## src/rtl/bram_port_arbiter.sv

```systemverilog
// bram_port_arbiter
// Shares one single-port 32-bit BRAM between two requesters. Port A (CPU
// pipeline) has fixed priority. Port B (boot loader / DMA) is protected by
// an anti-starvation counter: after MAX_WAIT consecutive denied cycles while
// requesting, B takes the next slot even if A is requesting.
//
// Handshake (both ports): a requester raises x_req together with x_write,
// x_wmask, x_wdata and x_addr, and holds all of them stable until it sees
// x_gnt=1. x_gnt is combinational and means "accepted this cycle"; the
// access is presented to the BRAM in that same cycle. A read completes one
// cycle later with x_rvalid=1 and x_rdata carrying the BRAM word. Writes
// never produce x_rvalid. Dropping x_req before a grant is allowed.

module bram_port_arbiter #(
    parameter int ADDR_WIDTH = 11,
    parameter int MAX_WAIT   = 4
) (
    input  logic                  clk,
    input  logic                  rstn,

    input  logic                  a_req,
    input  logic                  a_write,
    input  logic [3:0]            a_wmask,
    input  logic [31:0]           a_wdata,
    input  logic [ADDR_WIDTH-1:0] a_addr,
    output logic                  a_gnt,
    output logic                  a_rvalid,
    output logic [31:0]           a_rdata,

    input  logic                  b_req,
    input  logic                  b_write,
    input  logic [3:0]            b_wmask,
    input  logic [31:0]           b_wdata,
    input  logic [ADDR_WIDTH-1:0] b_addr,
    output logic                  b_gnt,
    output logic                  b_rvalid,
    output logic [31:0]           b_rdata,

    output logic                  mem_write,
    output logic [3:0]            mem_wmask,
    output logic [31:0]           mem_wdata,
    output logic [ADDR_WIDTH-1:0] mem_addr,
    input  logic [31:0]           mem_rdata
);

    // Saturation value of the 4-bit wait counter (MAX_WAIT is 1..15).
    localparam logic [3:0] WAIT_MAX = 4'(MAX_WAIT);

    logic [3:0] wait_cnt;
    logic       b_pri;
    logic       rd_a;
    logic       rd_b;

    // Grant decision: A wins by default, B wins when A is idle or when B has
    // been denied MAX_WAIT cycles in a row. Grants are held off during reset.
    always_comb begin
        b_pri = b_req && (wait_cnt == WAIT_MAX);
        b_gnt = rstn && b_req && (!a_req || b_pri);
        a_gnt = rstn && a_req && !b_gnt;
    end

    // Memory mux: the granted port drives the BRAM; with no grant the
    // address/data lines follow port A and no write strobe is issued.
    always_comb begin
        mem_addr  = a_addr;
        mem_wdata = a_wdata;
        mem_wmask = a_wmask;
        if (b_gnt) begin
            mem_addr  = b_addr;
            mem_wdata = b_wdata;
            mem_wmask = b_wmask;
        end
        mem_write = (a_gnt && a_write) || (b_gnt && b_write);
    end

    // Anti-starvation counter: counts consecutive denied cycles of a pending
    // B request, saturating at MAX_WAIT; cleared by a B grant or idle B.
    always_ff @(posedge clk or negedge rstn) begin
        if (!rstn) begin
            wait_cnt <= 4'd0;
        end else if (b_gnt || !b_req) begin
            wait_cnt <= 4'd0;
        end else if (wait_cnt != WAIT_MAX) begin
            wait_cnt <= wait_cnt + 4'd1;
        end
    end

    // Read-return tracking: remembers which port owns the BRAM word that
    // arrives in the next cycle. Reset discards any response in flight.
    always_ff @(posedge clk or negedge rstn) begin
        if (!rstn) begin
            rd_a <= 1'b0;
            rd_b <= 1'b0;
        end else begin
            rd_a <= a_gnt && !a_write;
            rd_b <= b_gnt && !b_write;
        end
    end

    // Response steering: read data is routed only to the owning port and
    // forced to zero elsewhere.
    always_comb begin
        a_rvalid = rd_a;
        b_rvalid = rd_b;
        a_rdata  = rd_a ? mem_rdata : 32'h0;
        b_rdata  = rd_b ? mem_rdata : 32'h0;
    end

endmodule

```

## config.mk

```make
export PLATFORM = asap7
export DESIGN_NAME = bram_port_arbiter
export DESIGN_NICKNAME = d
export VERILOG_FILES = /design/src/rtl/bram_port_arbiter.sv
export SDC_FILE = /design/constraint.sdc
export NUM_CORES = 1
export LEC_CHECK = 0
export BUFFER_PORTS_ARGS = -buffer_cell BUFx2_ASAP7_75t_R
export CAP_MARGIN = 30
export CORE_ASPECT_RATIO = 1.2
export CORE_MARGIN = 2.5
export CORE_UTILIZATION = 34
export CORNER = BC
export DETAILED_ROUTE_END_ITERATION = 10
export PLACE_DENSITY = 0.84
export SLEW_MARGIN = 10
export SYNTH_ARGS = -nofsm -noshare
export SYNTH_HDL_FRONTEND = slang
export SYNTH_SLANG_ARGS = --single-unit
```

## constraint.sdc

```tcl
# times in ps, capacitances in fF
create_clock -name clk -period 215 [get_ports clk]
set_input_delay 21.5 -clock clk [delete_from_list [all_inputs] [get_ports clk]]
set_output_delay 21.5 -clock clk [all_outputs]
set_load 2 [all_outputs]
```

## asap7_excerpts/config.mk

```make
# Some lines of asap7/config.mk
# A value set with ?= is a default, which the design's own settings replace.
export DONT_USE_CELLS          = *x1p*_ASAP7* *xp*_ASAP7*
export DONT_USE_CELLS          += SDF* ICG*
export IO_PLACER_H             ?= M4
export IO_PLACER_V             ?= M5
export PLACE_DENSITY ?= 0.60
export MIN_ROUTING_LAYER       ?= M2
export MIN_CLK_ROUTING_LAYER   ?= M4
export MAX_ROUTING_LAYER       ?= M7
```

## asap7_excerpts/tech.lef

```lef
# Some lines of asap7/lef/asap7_tech_1x_201209.lef
LAYER M1
  TYPE ROUTING ;
  DIRECTION VERTICAL ;
  PITCH 0.036 ;
  WIDTH 0.018 ;
END M1
LAYER M2
  TYPE ROUTING ;
  DIRECTION HORIZONTAL ;
  WIDTH 0.018 ;
  PITCH 0.045 0.036 ;
END M2
LAYER M3
  TYPE ROUTING ;
  DIRECTION VERTICAL ;
  PITCH 0.036 ;
  WIDTH 0.018 ;
END M3
LAYER M4
  TYPE ROUTING ;
  DIRECTION HORIZONTAL ;
  PITCH 0.048 ;
  WIDTH 0.024 ;
END M4
LAYER M5
  TYPE ROUTING ;
  DIRECTION VERTICAL ;
  PITCH 0.048 ;
  WIDTH 0.024 ;
END M5
LAYER M6
  TYPE ROUTING ;
  DIRECTION HORIZONTAL ;
  PITCH 0.064 ;
  WIDTH 0.032 ;
END M6
LAYER M7
  TYPE ROUTING ;
  DIRECTION VERTICAL ;
  PITCH 0.064 ;
  WIDTH 0.032 ;
  TYPE ROUTING ;
  DIRECTION VERTICAL ;
END M7
# Some lines of asap7/lef/asap7sc7p5t_28_R_1x_220121a.lef
SITE asap7sc7p5t
  CLASS CORE ;
  SIZE 0.054 BY 0.270 ;
END asap7sc7p5t
```

## asap7_excerpts/setRC.tcl

```tcl
# Some lines of asap7/setRC.tcl
# kohm/um and fF/um, for estimates until the routed wires are extracted.
set_layer_rc -layer M2 -resistance 4.62311E-02 -capacitance 1.84542E-01
set_layer_rc -layer M3 -resistance 3.63251E-02 -capacitance 1.53955E-01
set_layer_rc -layer M4 -resistance 2.03083E-02 -capacitance 1.89434E-01
set_layer_rc -layer M5 -resistance 1.93005E-02 -capacitance 1.71593E-01
set_layer_rc -layer M6 -resistance 1.18619E-02 -capacitance 1.76146E-01
set_layer_rc -layer M7 -resistance 1.25311E-02 -capacitance 1.47030E-01
set_wire_rc -signal -resistance 3.23151E-02 -capacitance 1.73323E-01
set_wire_rc -clock -resistance 5.13971E-02 -capacitance 1.44549E-01
```

## asap7_excerpts/cells.lib

```liberty
/* Excerpt of the cell library that the flow read, with its values unchanged. It holds, for a
   selection of cell families, the type with the most instances after synthesis of the first run. It
   also covers part of the worst setup path after layout of the first run. Some of that path's arcs
   have their delay table, with only the index points near the path's slews and loads. Of an arc's
   conditions, only those that set its delay on the path are kept. Further tables are examples, with
   their first few index points only. All files have the units and conditions of the first. Other
   cells, attributes and tables are omitted. */
/* asap7/lib/NLDM/asap7sc7p5t_AO_RVT_FF_nldm_211120.lib.gz */
library (asap7sc7p5t_AO_RVT_FF_nldm_211120) {
  delay_model : table_lookup;
  capacitive_load_unit (1,ff);
  leakage_power_unit : "1pW";
  time_unit : "1ps";
  voltage_unit : "1V";
  nom_temperature : 0;
  nom_voltage : 0.77;
  operating_conditions (PVT_0P77V_0C) {
    process : 1;
    temperature : 0;
    voltage : 0.77;
  }
  lu_table_template (delay_template_7x7_x1) {
    variable_1 : input_net_transition;
    variable_2 : total_output_net_capacitance;
  }
  power_lut_template (power_template_7x7_x1) {
    variable_1 : input_transition_time;
    variable_2 : total_output_net_capacitance;
  }
  cell (AO31x2_ASAP7_75t_R) {
    area : 0.23328;
    pin (Y) {
      direction : output;
      function : "(A1 * A2 * A3) + (B)";
      timing () {
        related_pin : "A3";
        timing_sense : positive_unate;
        timing_type : combinational;
        cell_fall (delay_template_7x7_x1) {
          index_1 ("5, 10");
          index_2 ("5.76, 11.52, 23.04");
          values ( \
            "21.0061, 27.9706, 41.457", \
            "22.2253, 29.1949, 42.6792" \
          );
        }
      }
    }
    pin (A1) {
      direction : input;
      capacitance : 1.23661;
    }
    pin (A2) {
      direction : input;
      capacitance : 1.15767;
    }
    pin (A3) {
      direction : input;
      capacitance : 1.1476;
    }
    pin (B) {
      direction : input;
      capacitance : 0.995971;
    }
  }
  cell (AO32x1_ASAP7_75t_R) {
    area : 0.11664;
    leakage_power () {
      value : 81.0493;
    }
    pin (Y) {
      direction : output;
      function : "(A1 * A2 * A3) + (B1 * B2)";
      timing () {
        related_pin : "B2";
        timing_sense : positive_unate;
        timing_type : combinational;
        when : "(A1 * A2 * !A3 * B1)";
        cell_fall (delay_template_7x7_x1) {
          index_1 ("10, 20, 40");
          index_2 ("0.72, 1.44, 2.88");
          values ( \
            "22.3644, 24.8512, 28.9608", \
            "25.5046, 27.9711, 32.1009", \
            "31.3721, 33.835, 38.1096" \
          );
        }
      }
      internal_power () {
        related_pin : "B2";
        when : "(!A1 * !A2 * !A3 * B1)";
        rise_power (power_template_7x7_x1) {
          index_1 ("5, 10");
          index_2 ("0.72, 1.44");
          values ( \
            "0.130127, 0.134861", \
            "0.126424, 0.130827" \
          );
        }
      }
    }
    pin (A1) {
      direction : input;
      capacitance : 0.555933;
    }
    pin (A2) {
      direction : input;
      capacitance : 0.469737;
    }
    pin (A3) {
      direction : input;
      capacitance : 0.517448;
    }
    pin (B1) {
      direction : input;
      capacitance : 0.485909;
    }
    pin (B2) {
      direction : input;
      capacitance : 0.443089;
    }
  }
}
/* asap7/lib/NLDM/asap7sc7p5t_INVBUF_RVT_FF_nldm_220122.lib.gz */
library (asap7sc7p5t_INVBUF_RVT_FF_nldm_211120) {
  lu_table_template (delay_template_7x7_x1) {
    variable_1 : input_net_transition;
    variable_2 : total_output_net_capacitance;
  }
  cell (BUFx2_ASAP7_75t_R) {
    area : 0.0729;
    leakage_power () {
      value : 86.9786;
    }
    pin (Y) {
      direction : output;
      function : "A";
    }
    pin (A) {
      direction : input;
      capacitance : 0.577042;
    }
  }
  cell (BUFx3_ASAP7_75t_R) {
    area : 0.08748;
    pin (Y) {
      direction : output;
      function : "A";
      timing () {
        related_pin : "A";
        timing_sense : positive_unate;
        timing_type : combinational;
        cell_fall (delay_template_7x7_x1) {
          index_1 ("10, 20, 40, 80");
          index_2 ("1.44, 2.88, 5.76");
          values ( \
            "13.7892, 15.4008, 18.1104", \
            "16.8735, 18.4813, 21.196", \
            "21.4569, 23.1935, 26.0286", \
            "27.9178, 29.7985, 32.795" \
          );
        }
      }
    }
    pin (A) {
      direction : input;
      capacitance : 0.693513;
    }
  }
  cell (BUFx4f_ASAP7_75t_R) {
    area : 0.11664;
    pin (Y) {
      direction : output;
      function : "A";
      timing () {
        related_pin : "A";
        timing_sense : positive_unate;
        timing_type : combinational;
        cell_fall (delay_template_7x7_x1) {
          index_1 ("20, 40");
          index_2 ("5.76, 11.52");
          values ( \
            "19.7144, 23.497", \
            "24.4244, 28.3201" \
          );
        }
      }
    }
    pin (A) {
      direction : input;
      capacitance : 1.08995;
    }
  }
  cell (INVx1_ASAP7_75t_R) {
    area : 0.04374;
    leakage_power () {
      value : 32.6162;
    }
    pin (Y) {
      direction : output;
      function : "!A";
    }
    pin (A) {
      direction : input;
      capacitance : 0.683716;
    }
  }
}
/* asap7/lib/NLDM/asap7sc7p5t_SIMPLE_RVT_FF_nldm_211120.lib.gz */
library (asap7sc7p5t_SIMPLE_RVT_FF_nldm_250407) {
  lu_table_template (delay_template_7x7) {
    variable_1 : input_net_transition;
    variable_2 : total_output_net_capacitance;
  }
  power_lut_template (power_template_7x7) {
    variable_1 : input_transition_time;
    variable_2 : total_output_net_capacitance;
  }
  cell (AND2x2_ASAP7_75t_R) {
    area : 0.08748;
    cell_leakage_power : 91.3895;
    leakage_power () {
      value : 91.3895;
    }
    pin (Y) {
      direction : output;
      function : "(A * B)";
      internal_power () {
        related_pin : "B";
        rise_power (power_template_7x7) {
          index_1 ("5, 10, 20");
          index_2 ("1.44, 2.88, 5.76");
          values ( \
            "0.577474, 0.596758, 0.615319", \
            "0.568742, 0.585598, 0.606037", \
            "0.557753, 0.568179, 0.590072" \
          );
        }
      }
    }
    pin (A) {
      direction : input;
      capacitance : 0.565527;
    }
    pin (B) {
      direction : input;
      capacitance : 0.577011;
    }
  }
  cell (AND2x4_ASAP7_75t_R) {
    area : 0.1458;
    pin (Y) {
      direction : output;
      function : "(A * B)";
      timing () {
        related_pin : "B";
        timing_sense : positive_unate;
        timing_type : combinational;
        cell_fall (delay_template_7x7) {
          index_1 ("5, 10");
          index_2 ("2.88, 5.76, 11.52");
          values ( \
            "13.4097, 15.6306, 19.4285", \
            "15.0591, 17.2763, 21.0805" \
          );
        }
      }
    }
    pin (A) {
      direction : input;
      capacitance : 1.12829;
    }
    pin (B) {
      direction : input;
      capacitance : 1.0873;
    }
  }
}
/* asap7/lib/NLDM/asap7sc7p5t_SEQ_RVT_FF_nldm_220123.lib */
library (asap7sc7p5t_SEQ_RVT_FF_nldm_220123) {
  lu_table_template (delay_template_7x7) {
    variable_1 : input_net_transition;
    variable_2 : total_output_net_capacitance;
  }
  cell (DFFASRHQNx1_ASAP7_75t_R) {
    area : 0.37908;
    pin (QN) {
      direction : output;
      function : "IQN";
      timing () {
        related_pin : "CLK";
        timing_sense : non_unate;
        timing_type : rising_edge;
        cell_fall (delay_template_7x7) {
          index_1 ("5, 10");
          index_2 ("1.44, 2.88, 5.76, 11.52");
          values ( \
            "40.4407, 46.7566, 56.3899, 71.9257", \
            "41.9779, 48.2945, 57.9249, 73.4601" \
          );
        }
      }
    }
    pin (CLK) {
      direction : input;
      capacitance : 0.503152;
    }
    pin (D) {
      direction : input;
      capacitance : 0.623429;
    }
    pin (RESETN) {
      direction : input;
      capacitance : 0.802909;
    }
    pin (SETN) {
      direction : input;
      capacitance : 1.16446;
    }
    ff (IQN,IQNN) {
      clear : "!SETN";
      clocked_on : "CLK";
      next_state : "!D";
      preset : "!RESETN";
    }
  }
}
```

Word-level counts from Yosys, hierarchy flattened
Index checks and enable logic that the tools add are counted.
{"block": "classes", "n_addsub": 1, "eq_ne": 2, "n_mux": 7, "reduce_logical": 18}
{"cell": "$mux 32", "n": 3}
{"cell": "$mux 4", "n": 3}
{"cell": "$mux 11", "n": 1}
{"cell": "$logic_and 1x1->1", "n": 9}
{"cell": "$logic_not 1->1", "n": 5}
{"cell": "$add 4x1->4 const B", "n": 1}
{"cell": "$eq 4x3->1 const B", "n": 1}
{"cell": "$ne 4x3->1 const B", "n": 1}
{"cell": "$logic_or 1x1->1", "n": 3}
{"cell": "$reduce_bool 2->1", "n": 1}
{"block": "totals", "register_bits": 6, "in_bits": 132, "output_inout_bits": 116, "wordCells": 31}

Longest topological paths before layout
Gate-level depths: netlist of the first run.
{"block": "depth", "word_depth": 8, "depth_mapped": 6, "depth_no_buf": 3}

Least setup slack after synthesis of the first run
OpenSTA, ideal clock, no wires.
{"block": "synth_path", "path_kind": "reg-to-output", "start": "register wait_cnt[1]", "end": "output port mem_addr[0]", "arrival_ps": 159.8, "required_time_ps": 193.5, "path_slack_ps": 33.7, "path_stages_with_launch": 6, "path_buffers": 2, "cell_sequence": "DFFASRHQNx1 INVx1 OR5x1 BUFx6f BUFx6f AO32x1"}
{"block": "synth_via", "elab_chain_len": 5}
{"element": "start: declaration", "line": "49", "text": "logic [3:0] wait_cnt;"}
{"element": "start signal: assignment", "line": "84", "text": "wait_cnt <= wait_cnt + 4'd1;"}
{"element": "$eq 4x3->1", "line": "57", "text": "b_pri = b_req && (wait_cnt == WAIT_MAX);"}
{"element": "$logic_and 1x1->1", "line": "57"}
{"element": "$logic_or 1x1->1", "line": "58", "text": "b_gnt = rstn && b_req && (!a_req || b_pri);"}
{"element": "$logic_and 1x1->1", "line": "58"}
{"element": "$mux 11", "line": "68", "text": "if (b_gnt) begin"}
{"element": "end: declaration", "line": "42", "text": "output logic [ADDR_WIDTH-1:0] mem_addr,"}
Every way passes these cells.

Worst setup path in the final report of the first run
{"block": "layout_path", "start": "register wait_cnt[1]", "end": "output port mem_wdata[1]"}
{"block": "layout_via", "elab_chain_len": 5}
{"element": "$eq 4x3->1", "line": "57"}
{"element": "$logic_and 1x1->1", "line": "57"}
{"element": "$logic_or 1x1->1", "line": "58"}
{"element": "$logic_and 1x1->1", "line": "58"}
{"element": "$mux 32", "line": "68"}
{"element": "end: declaration", "line": "41", "text": "output logic [31:0] mem_wdata,"}
Every way passes these cells.

Use of the excerpt's cells after synthesis of the first run
{"cell_type": "AND2x2", "n": 69, "area_um2": 6.036}
{"cell_type": "AO32x1", "n": 48, "area_um2": 5.599}
{"cell_type": "BUFx2", "n": 28, "area_um2": 2.041}
{"cell_type": "INVx1", "n": 10, "area_um2": 0.437}
{"cell_type": "DFFASRHQNx1", "n": 6, "area_um2": 2.274}
{"cell_type": "AO31x2", "n": 1, "area_um2": 0.233}
{"cell_type": "types not in the excerpt (13)", "n": 69, "area_um2": 6.561}
{"cell_type": "total", "n": 231, "area_um2": 23.182}

Worst setup path after layout of the first run, arc by arc
Extracted parasitics: loads include the wires, and delays are computed at the effective capacitance, not at the whole load.
{"block": "layout_launch", "path_kind": "reg-to-output", "launch_clock_arrival_ps": 26.5}
{"cell_type": "DFFASRHQNx1", "pins": "CLK -> QN", "edge_in_out": "rise -> fall", "input_wire_delay_ps": 0.0, "input_slew_ps": 9.5, "fanout": 3, "output_load_fF": 3.20, "cell_delay_ps": 49.1, "out_arrival_ps": 75.6}
{"cell_type": "BUFx3", "pins": "A -> Y", "edge_in_out": "fall -> fall", "input_wire_delay_ps": 0.2, "input_slew_ps": 29.0, "fanout": 2, "output_load_fF": 1.94, "cell_delay_ps": 19.5, "out_arrival_ps": 95.3}
{"cell_type": "AND2x4", "pins": "B -> Y", "edge_in_out": "fall -> fall", "input_wire_delay_ps": 0.1, "input_slew_ps": 7.4, "fanout": 1, "output_load_fF": 1.43, "cell_delay_ps": 13.1, "out_arrival_ps": 108.5}
{"cell_type": "AO31x2", "pins": "A3 -> Y", "edge_in_out": "fall -> fall", "input_wire_delay_ps": 0.1, "input_slew_ps": 5.3, "fanout": 7, "output_load_fF": 7.99, "cell_delay_ps": 23.1, "out_arrival_ps": 131.7}
{"cell_type": "BUFx4f", "pins": "A -> Y", "edge_in_out": "fall -> fall", "input_wire_delay_ps": 1.3, "input_slew_ps": 24.6, "fanout": 10, "output_load_fF": 7.99, "cell_delay_ps": 22.0, "out_arrival_ps": 155.0}
{"cell_type": "AO32x1", "pins": "B2 -> Y", "edge_in_out": "fall -> fall", "input_wire_delay_ps": 0.4, "input_slew_ps": 14.5, "fanout": 1, "output_load_fF": 0.85, "cell_delay_ps": 24.2, "out_arrival_ps": 179.6}
{"cell_type": "BUFx2", "pins": "A -> Y", "edge_in_out": "fall -> fall", "input_wire_delay_ps": 0.1, "input_slew_ps": 9.3, "fanout": 1, "output_load_fF": 2.75, "cell_delay_ps": 16.6, "out_arrival_ps": 196.3}
{"block": "layout_capture", "arrival_ps": 196.7, "required_time_ps": 193.5, "path_slack_ps": -3.2}

==> metrics.cfg, run 1 <==
[run_status]
outcome=complete, but fails checks
violations=negative setup slack

[yosys]
ys_ff_latch=6
ys_types=19
yosys_warnings=1
yosys-top-cells-area=AND2x2 26%, AO32x1 24%, AND3x1 19%
yosys.area.top_type=AND2x2
netlist_area_um2=23.2
synth_cells=231
yosysSeqAreaShare=0.0981
synth_top_area_share=0.260
avgSynthCellArea_um2=0.100

[setup_path]
worstPathRequired_ps=194
crit_chain=BUFx3 > AND2x4 > AO31x2 > BUFx4f > AO32x1 > BUFx2
cp.arrival_ps=197
reg2reg_slack_ps=52
crit_type=reg2out
crit_slowest_cell=DFFASRHQNx1
end_kind=output port
critPathTopFamily=buffers and inverters
critPathMaxFanout=10
critPathLaunchType=register
path_buf_inv=3
cpPeakStageDelay_ps=49

[finish]
mostFrequentLayoutCell=BUFx2
layout_common_cells=208 x BUFx2, 68 x AND2x2, 54 x BUFx3
postLayoutCoreUtil=0.699
final_cell_area_um2=45.0
antenna_cells=0
area_delta_synth_final_pct=94.2
nNetsFinal=617
stdcell_count=547
drive_above_1_share=0.733

[clock_tree]
clk_latency_ps=27
cts-htree-levels=1
cts_buffers=3
clock-sinks=6
cts_tree=built
clockBufferDepth=2
holdBufCountCts=0
cts.clk_slew.worst_paths_ps=10
cts_root_buffer=BUFx2

[placement]
placed_area_um2=41.8
port_buffers=247
dpl.hpwl_mm=1.30
dp.cells=525
place_congestion=0.573

[die]
core_area_um2=64.4
pin_count=248
fp.dieArea_um2=176
die_h_um=14.0
fp-row-count=32
initial_core_util=0.360
die_x_um=12.5

[global_routing]
grt_pass1_wl_mm=2.13
overflow=0
grt_max_degree=49
grt_pass1_vias=3465
grt_usage=0.0983

[route]
routed-via-count=3741
first_iter_violations=170
ant_nets=0
drc=0
wl_per_cell_um=2.87
wl_mm=1.57
viasPerCell=6.84
detail_route.first_pass.iterations=6

[sta]
worstMarginPinSlew_ps=108
finalClockSkew_ps=1.26
hold_viol=0
tns_ps=-41.6
grt_setup_unrepaired=yes
final.setup.worst_slack_ps=-3.21
slew_violations=0
slew_headroom=0.661
final-setup-viol-count=30
whs_ps=1.18
period_needed_ps=218
clock.fmax_mhz=4580
fin_crit_sh=1.01

[run]
max_cap_violations=0

[pwr]
seq_power_share=0.099
p_switching_w=0.000116
internal-power_w=0.000181
p_sw_frac=0.391
peakVddDrop_mv=1.56
p_leak_nw=31.2
cellPowerDensity_nw_per_um2=6600
pwr-share-comb=0.788
clkPwrFrac=0.113

[hold_path]
hp-class=in2reg

Yosys cell counts:
library cell  count
AND2x2           69
AND3x1           50
AO32x1           48
BUFx2            28
INVx1            10
DFFASRHQNx1       6
BUFx6f            4
NAND2x1           3
AND4x1            2
OR3x1             2
AO21x1            1
AO31x2            1
AOI211x1          1
AOI21x1           1
OA21x2            1
OR5x1             1
TIEHIx1           1
XNOR2x2           1
XOR2x2            1
flip-flops by register name, summed over array words and instances (netlist names):
signal    flops
a_rvalid      1
wait_cnt      4
b_rvalid      1
routing by layer:
metal | wire [um] | vias to the layer above | GRT usage | share of wire
M7 | 0 | - | 0 | 0
M6 | 0 | 0 | 0 | 0
M5 | 242 | 0 | 0.0852 | 0.15
M4 | 317 | 195 | 0.0871 | 0.20
M3 | 645 | 464 | 0.176 | 0.41
M2 | 363 | 1720 | 0.144 | 0.23
M1 | - | 1362 | - | -
final timing paths:
path / endpoint / from / depth (start not counted)
max in group asynchronous: wait_cnt[0] / rstn / 2
min in group asynchronous: wait_cnt[2] / rstn / 2
hold / removal: a_rvalid / a_write / 2
hold reg to reg: wait_cnt[2] / wait_cnt[0] / 3
setup reg to reg: b_rvalid / wait_cnt[1] / 5
setup / recovery: mem_wdata[1] / wait_cnt[1] / 6
timing repair:
item,CTS,global route
cloned,8,3
setup buffers,6,2
pin swaps,1,36
endpoints found under the setup margin,48,48
resized for setup,44,29
metrics by stage:
stage	power [W]	worst slack (ps)
6_report	0.000297	-3.21
5_1_grt	0.000307	-6.29
4_1_cts	0.000286	-0.270
3_5_place_dp	0.000241	22.0
3_3_place_gp	0.000240	23.7
2_1_floorplan	0.000135	33.7
layout make-up:
cell class              count  area, um^2
inverters                  10       0.452
fillers                   355        19.4
clock buffers               3       0.219
multi-input cells         183        18.0
well taps                  64        1.87
tie cells                   6       0.262
repair buffers            275        21.9
flip-flops and latches      6        2.27
logic make-up after synthesis:
family	count (synthesis)	share of synthesized area
compound gates	53	0.272
xor+xnor	2	0.0138
buf+inv	42	0.132
flops	6	0.0981
other cells	1	0.00189
simple gates	127	0.482
power groups by stage:
stage / clock network [W] / registers (W) / logic, W
2_1_floorplan: 0 / 0.0000304 / 0.000105
3_3_place_gp: 0 / 0.0000305 / 0.000209
3_5_place_dp: 0 / 0.0000305 / 0.000211
4_1_cts: 0.0000334 / 0.0000294 / 0.000223
5_1_grt: 0.0000350 / 0.0000294 / 0.000243
6_report: 0.0000337 / 0.0000293 / 0.000234
(Power assumes the default switching activity.)
==> run 2: changes to the inputs <==
--- a/config.mk
+++ b/config.mk
@@ -9,10 +9,11 @@
 export CAP_MARGIN = 30
 export CORE_ASPECT_RATIO = 1.2
 export CORE_MARGIN = 2.5
-export CORE_UTILIZATION = 34
+export CORE_UTILIZATION = 37
 export CORNER = BC
 export DETAILED_ROUTE_END_ITERATION = 10
-export PLACE_DENSITY = 0.84
+export HOLD_SLACK_MARGIN = 15.0
+export PLACE_DENSITY = 0.91
 export SLEW_MARGIN = 10
 export SYNTH_ARGS = -nofsm -noshare
 export SYNTH_HDL_FRONTEND = slang
==> constraint.sdc (replaced) <==
# times in ps, capacitances in fF
create_clock -name clk -period 260 [get_ports clk]
set_input_delay 26 -clock clk [delete_from_list [all_inputs] [get_ports clk]]
set_output_delay 26 -clock clk [all_outputs]
set_load 2 [all_outputs]
==> metrics.cfg, run 2 (synthesis results as in run 1) <==
[die]
fp.dieArea_um2=167
fp-row-count=31
core_area_um2=60.1
die_x_um=12.2
initial_core_util=0.386
die_h_um=13.7
pin_count=248

[clock_tree]
cts_buffers=3
clockBufferDepth=2
postCtsSetupRepairBufs=0
clk_latency_ps=26
cts.clk_slew.worst_paths_ps=8
cts_tree=built
cts_root_buffer=BUFx2
cts-htree-levels=1
clock-sinks=6

[run]
max_cap_violations=0

[sta]
slew_headroom=0.552
period_needed_ps=252
final.setup.worst_slack_ps=8.26
tns_ps=0
hold_viol=0
grt_setup_unrepaired=no
clock.fmax_mhz=3970
worstMarginPinSlew_ps=143
final-setup-viol-count=0
finalClockSkew_ps=0.965
slew_violations=0
fin_crit_sh=0.968

[hold_path]
hp-class=in2async

[setup_path]
end_kind=output port
critPathMaxFanout=52
worstPathRequired_ps=234
cp.arrival_ps=226
crit_type=reg2out
critPathLaunchType=register

[finish]
final_cell_area_um2=41.6
area_delta_synth_final_pct=79.6
antenna_cells=0
drive_above_1_share=0.717
mostFrequentLayoutCell=BUFx2
nNetsFinal=597
layout_common_cells=252 x BUFx2, 69 x AND2x2, 50 x AND3x1
largest_register_ff_count=4
top_register=wait_cnt
stdcell_count=525

[route]
wl_mm=1.46
routed-via-count=3486
viasPerCell=6.64
wl_per_cell_um=2.77
first_iter_violations=248
detail_route.first_pass.iterations=6
ant_nets=0
drc=0

[placement]
dp_slack_ps=46.5
dp.cells=520
dpl.hpwl_mm=1.28
placed_area_um2=41.3
place_congestion=0.581
port_buffers=247

[run_status]
outcome=completed

[global_routing]
grt_pass1_wl_mm=2.03
grt_usage=0.0981
grt_max_degree=53
overflow=0
grt_pass1_vias=3419

[pwr]
p_leak_nw=26.1
peakVddDrop_mv=1.39
cellPowerDensity_nw_per_um2=5410
p_total_w=0.000225

run 2: cell count changes in the layout (fill, tap and decap cells not counted), moves of 2 or more:
cell,before,now
BUFx4f,2,0
BUFx3,54,6
OR5x2,2,0
BUFx2,208,252
BUFx6f,14,1
run 2: layout make-up:
type / instances / area (um^2)
Tap cell: 62 / 1.81
Tie cell: 6 / 0.262
Multi-Input combinational cell: 182 / 17.8
Fill cell: 360 / 18.5
Inverter: 10 / 0.437
Timing Repair Buffer: 256 / 18.8
Clock buffer: 3 / 0.219
Sequential cell: 6 / 2.27
run 2: power by group:
group | internal [W] | leakage, nW | switching (W)
Clock | 0.0000153 | 0.130 | 0.0000114
Combinational | 0.0000957 | 25.3 | 0.0000779
Sequential | 0.0000232 | 0.621 | 0.00000173
run 2: per-layer routing:
layer | global-route usage | routed length (um) | vias up
M7 | 0 | 0 | -
M6 | 0 | 0 | 2
M5 | 0.0841 | 240 | 2
M4 | 0.0917 | 298 | 156
M3 | 0.170 | 564 | 405
M2 | 0.148 | 352 | 1603
M1 | - | - | 1318
run 2: critical path: stages, from the launching register on:
cell         delay, ps
DFFASRHQNx1         53
AND2x2              24
AO31x2              42
AO32x1              44
BUFx2               17
run 2: metrics by stage:
| step | util | hold slack, ps |
|---|---|---|
| finish | 0.692 | 17.4 |
| global placement | 0.686 | 34.1 |
| global route | 0.692 | 17.7 |
| detailed placement | 0.686 | 34.3 |
| CTS | 0.692 | 17.2 |
| floorplan | - | 9.10 |
run 2: path summary, 6_finish.rpt:
path | from | end | slack (ps) | cells after the start
worst max-delay path | wait_cnt[0] | mem_addr[4] | 8 | 4
worst min-delay path | rstn | a_rvalid | 17 | 2
worst max register to register | wait_cnt[1] | a_rvalid | 80 | 3
worst min register to register | wait_cnt[0] | wait_cnt[0] | 55 | 1
max in group asynchronous | rstn | wait_cnt[2] | 225 | 2
min in group clk | a_write | a_rvalid | 18 | 3
run 2: what timing repair did:
item	4_1_cts	5_1_grt
hold buffers	2	0
hold endpoints to repair	2	0
resized for setup	0	0
==> run 3: changes to the inputs <==
==> constraint.sdc (replaced) <==
# times in ps, capacitances in fF
create_clock -name clk -period 260 [get_ports clk]
set_input_delay 26 -clock clk [delete_from_list [all_inputs] [get_ports clk]]
set_output_delay 26 -clock clk [all_outputs]
set_load 1 [all_outputs]
==> metrics.cfg, run 3 (synthesis results as in run 1) <==
[run_status]
outcome=completed

[finish]
mostFrequentLayoutCell=BUFx2
largest_register_ff_count=4
drive_above_1_share=0.718
top_register=wait_cnt
num-fill-cells=347
nNetsFinal=598
antenna_cells=0
area_delta_synth_final_pct=79.8
final_cell_area_um2=41.7
layout_common_cells=254 x BUFx2, 69 x AND2x2, 50 x AND3x1

[route]
wl_per_cell_um=2.78
first_iter_violations=180
viasPerCell=6.78
routed-via-count=3565
drc=0
ant_nets=0
detail_route.first_pass.iterations=4
wl_mm=1.46

[global_routing]
grt_usage=0.0975
overflow=0
grt_max_degree=53
grt_pass1_wl_mm=2.02
grt_pass1_vias=3384

[setup_path]
critPathMaxFanout=44
worstPathRequired_ps=234
critPathLaunchType=register
cpPeakStageDelay_ps=51
r2r_cells=3
cp.arrival_ps=221
critical_path_depth=5
crit_type=reg2out
critPathTopFamily=buffers and inverters
crit_chain=INVx1 > OR5x1 > BUFx6f > AO32x1 > BUFx2
path_buf_inv=3
end_kind=output port
crit_slowest_cell=DFFASRHQNx1

[sta]
fin_crit_sh=0.950
period_needed_ps=247
tns_ps=0
slew_violations=0
hold_viol=0
grt_setup_unrepaired=no
finalClockSkew_ps=0.991
slew_headroom=0.528
worstMarginPinSlew_ps=151
final-setup-viol-count=0
clock.fmax_mhz=4050

[clock_tree]
postCtsSetupRepairBufs=0
cts-htree-levels=1
clock-sinks=6
cts_root_buffer=BUFx2
cts.clk_slew.worst_paths_ps=9
clk_latency_ps=26
cts_tree=built
clockBufferDepth=2
cts_buffers=3
post_cts_resized=0

[die]
pin_count=248
die_h_um=13.7
die_x_um=12.2
fp.dieArea_um2=167
core_area_um2=60.1
initial_core_util=0.386
fp-row-count=31

[pwr]
peakVddDrop_mv=1.28
p_leak_nw=26.1
cellPowerDensity_nw_per_um2=5140

[hold_path]
hp-class=in2reg
hold_depth=3

[run]
max_cap_violations=0

[placement]
placed_area_um2=41.2
dpl.hpwl_mm=1.27
place_congestion=0.579
port_buffers=247

-- run 3: changes by cell type in the layout (fill, tap and decap cells not counted), sizes merged --
cell  change
BUF       +1
-- run 3: cell type report --
type,count,area [um^2],area share
inverter,10,0.437,0.0105
sequential,6,2.27,0.0546
multi-input combinational,182,17.8,0.427
tap,62,1.81,0.0434
clock buffer,3,0.219,0.00525
timing repair buffer,257,18.9,0.453
tie,6,0.262,0.00630
-- run 3: path summary, 6_finish.rpt --
kind | start | to | slack [ps]
setup / recovery | wait_cnt[1] | mem_wdata[25] | 13
hold / removal | a_write | a_rvalid | 18
setup reg to reg | wait_cnt[1] | b_rvalid | 84
hold reg to reg | wait_cnt[0] | wait_cnt[0] | 54
max in group asynchronous | rstn | b_rvalid | 208
min in group asynchronous | rstn | wait_cnt[0] | 32
-- run 3: worst reg2reg max path, stage by stage (launching register included) --
cell and delay (ps):
DFFASRHQNx1 51, AND2x2 21, AO31x2 50, AND3x1 39
-- run 3: through the flow --
| stage | utilization | power [W] | hold WS [ps] | cells | worst slack, ps |
|---|---|---|---|---|---|
| final | 0.693 | 0.000214 | 18.4 | 526 | 13.0 |
| after global routing | 0.693 | 0.000224 | 17.3 | 526 | 5.06 |
| after CTS | 0.693 | 0.000215 | 17.5 | 526 | 20.4 |
| after detailed placement | 0.685 | 0.000186 | 30.7 | 519 | 50.2 |
| after global placement | 0.685 | 0.000185 | 30.9 | 519 | 53.2 |
| after floorplan | - | 0.000100 | 9.10 | 236 | 77.4 |
-- run 3: repair_timing --
item | 4_1_cts | 5_1_grt
endpoints found under the setup margin | 0 | 0
hold endpoints to repair | 6 | 0
hold buffers | 4 | 0
-- run 3: metal layers --
metal	global-route usage	routed length [um]	vias to the layer above
M7	0	0	-
M6	0	0	0
M5	0.0876	255	0
M4	0.0907	304	159
M3	0.168	556	434
M2	0.145	343	1652
M1	-	-	1320
-- run 3: power by group --
group / total, W / internal, W / switching (W)
Clock: 0.0000265 / 0.0000153 / 0.0000113
Combinational: 0.000163 / 0.0000958 / 0.0000670
Sequential: 0.0000249 / 0.0000232 / 0.00000171
Total: 0.000214 / 0.000134 / 0.0000800
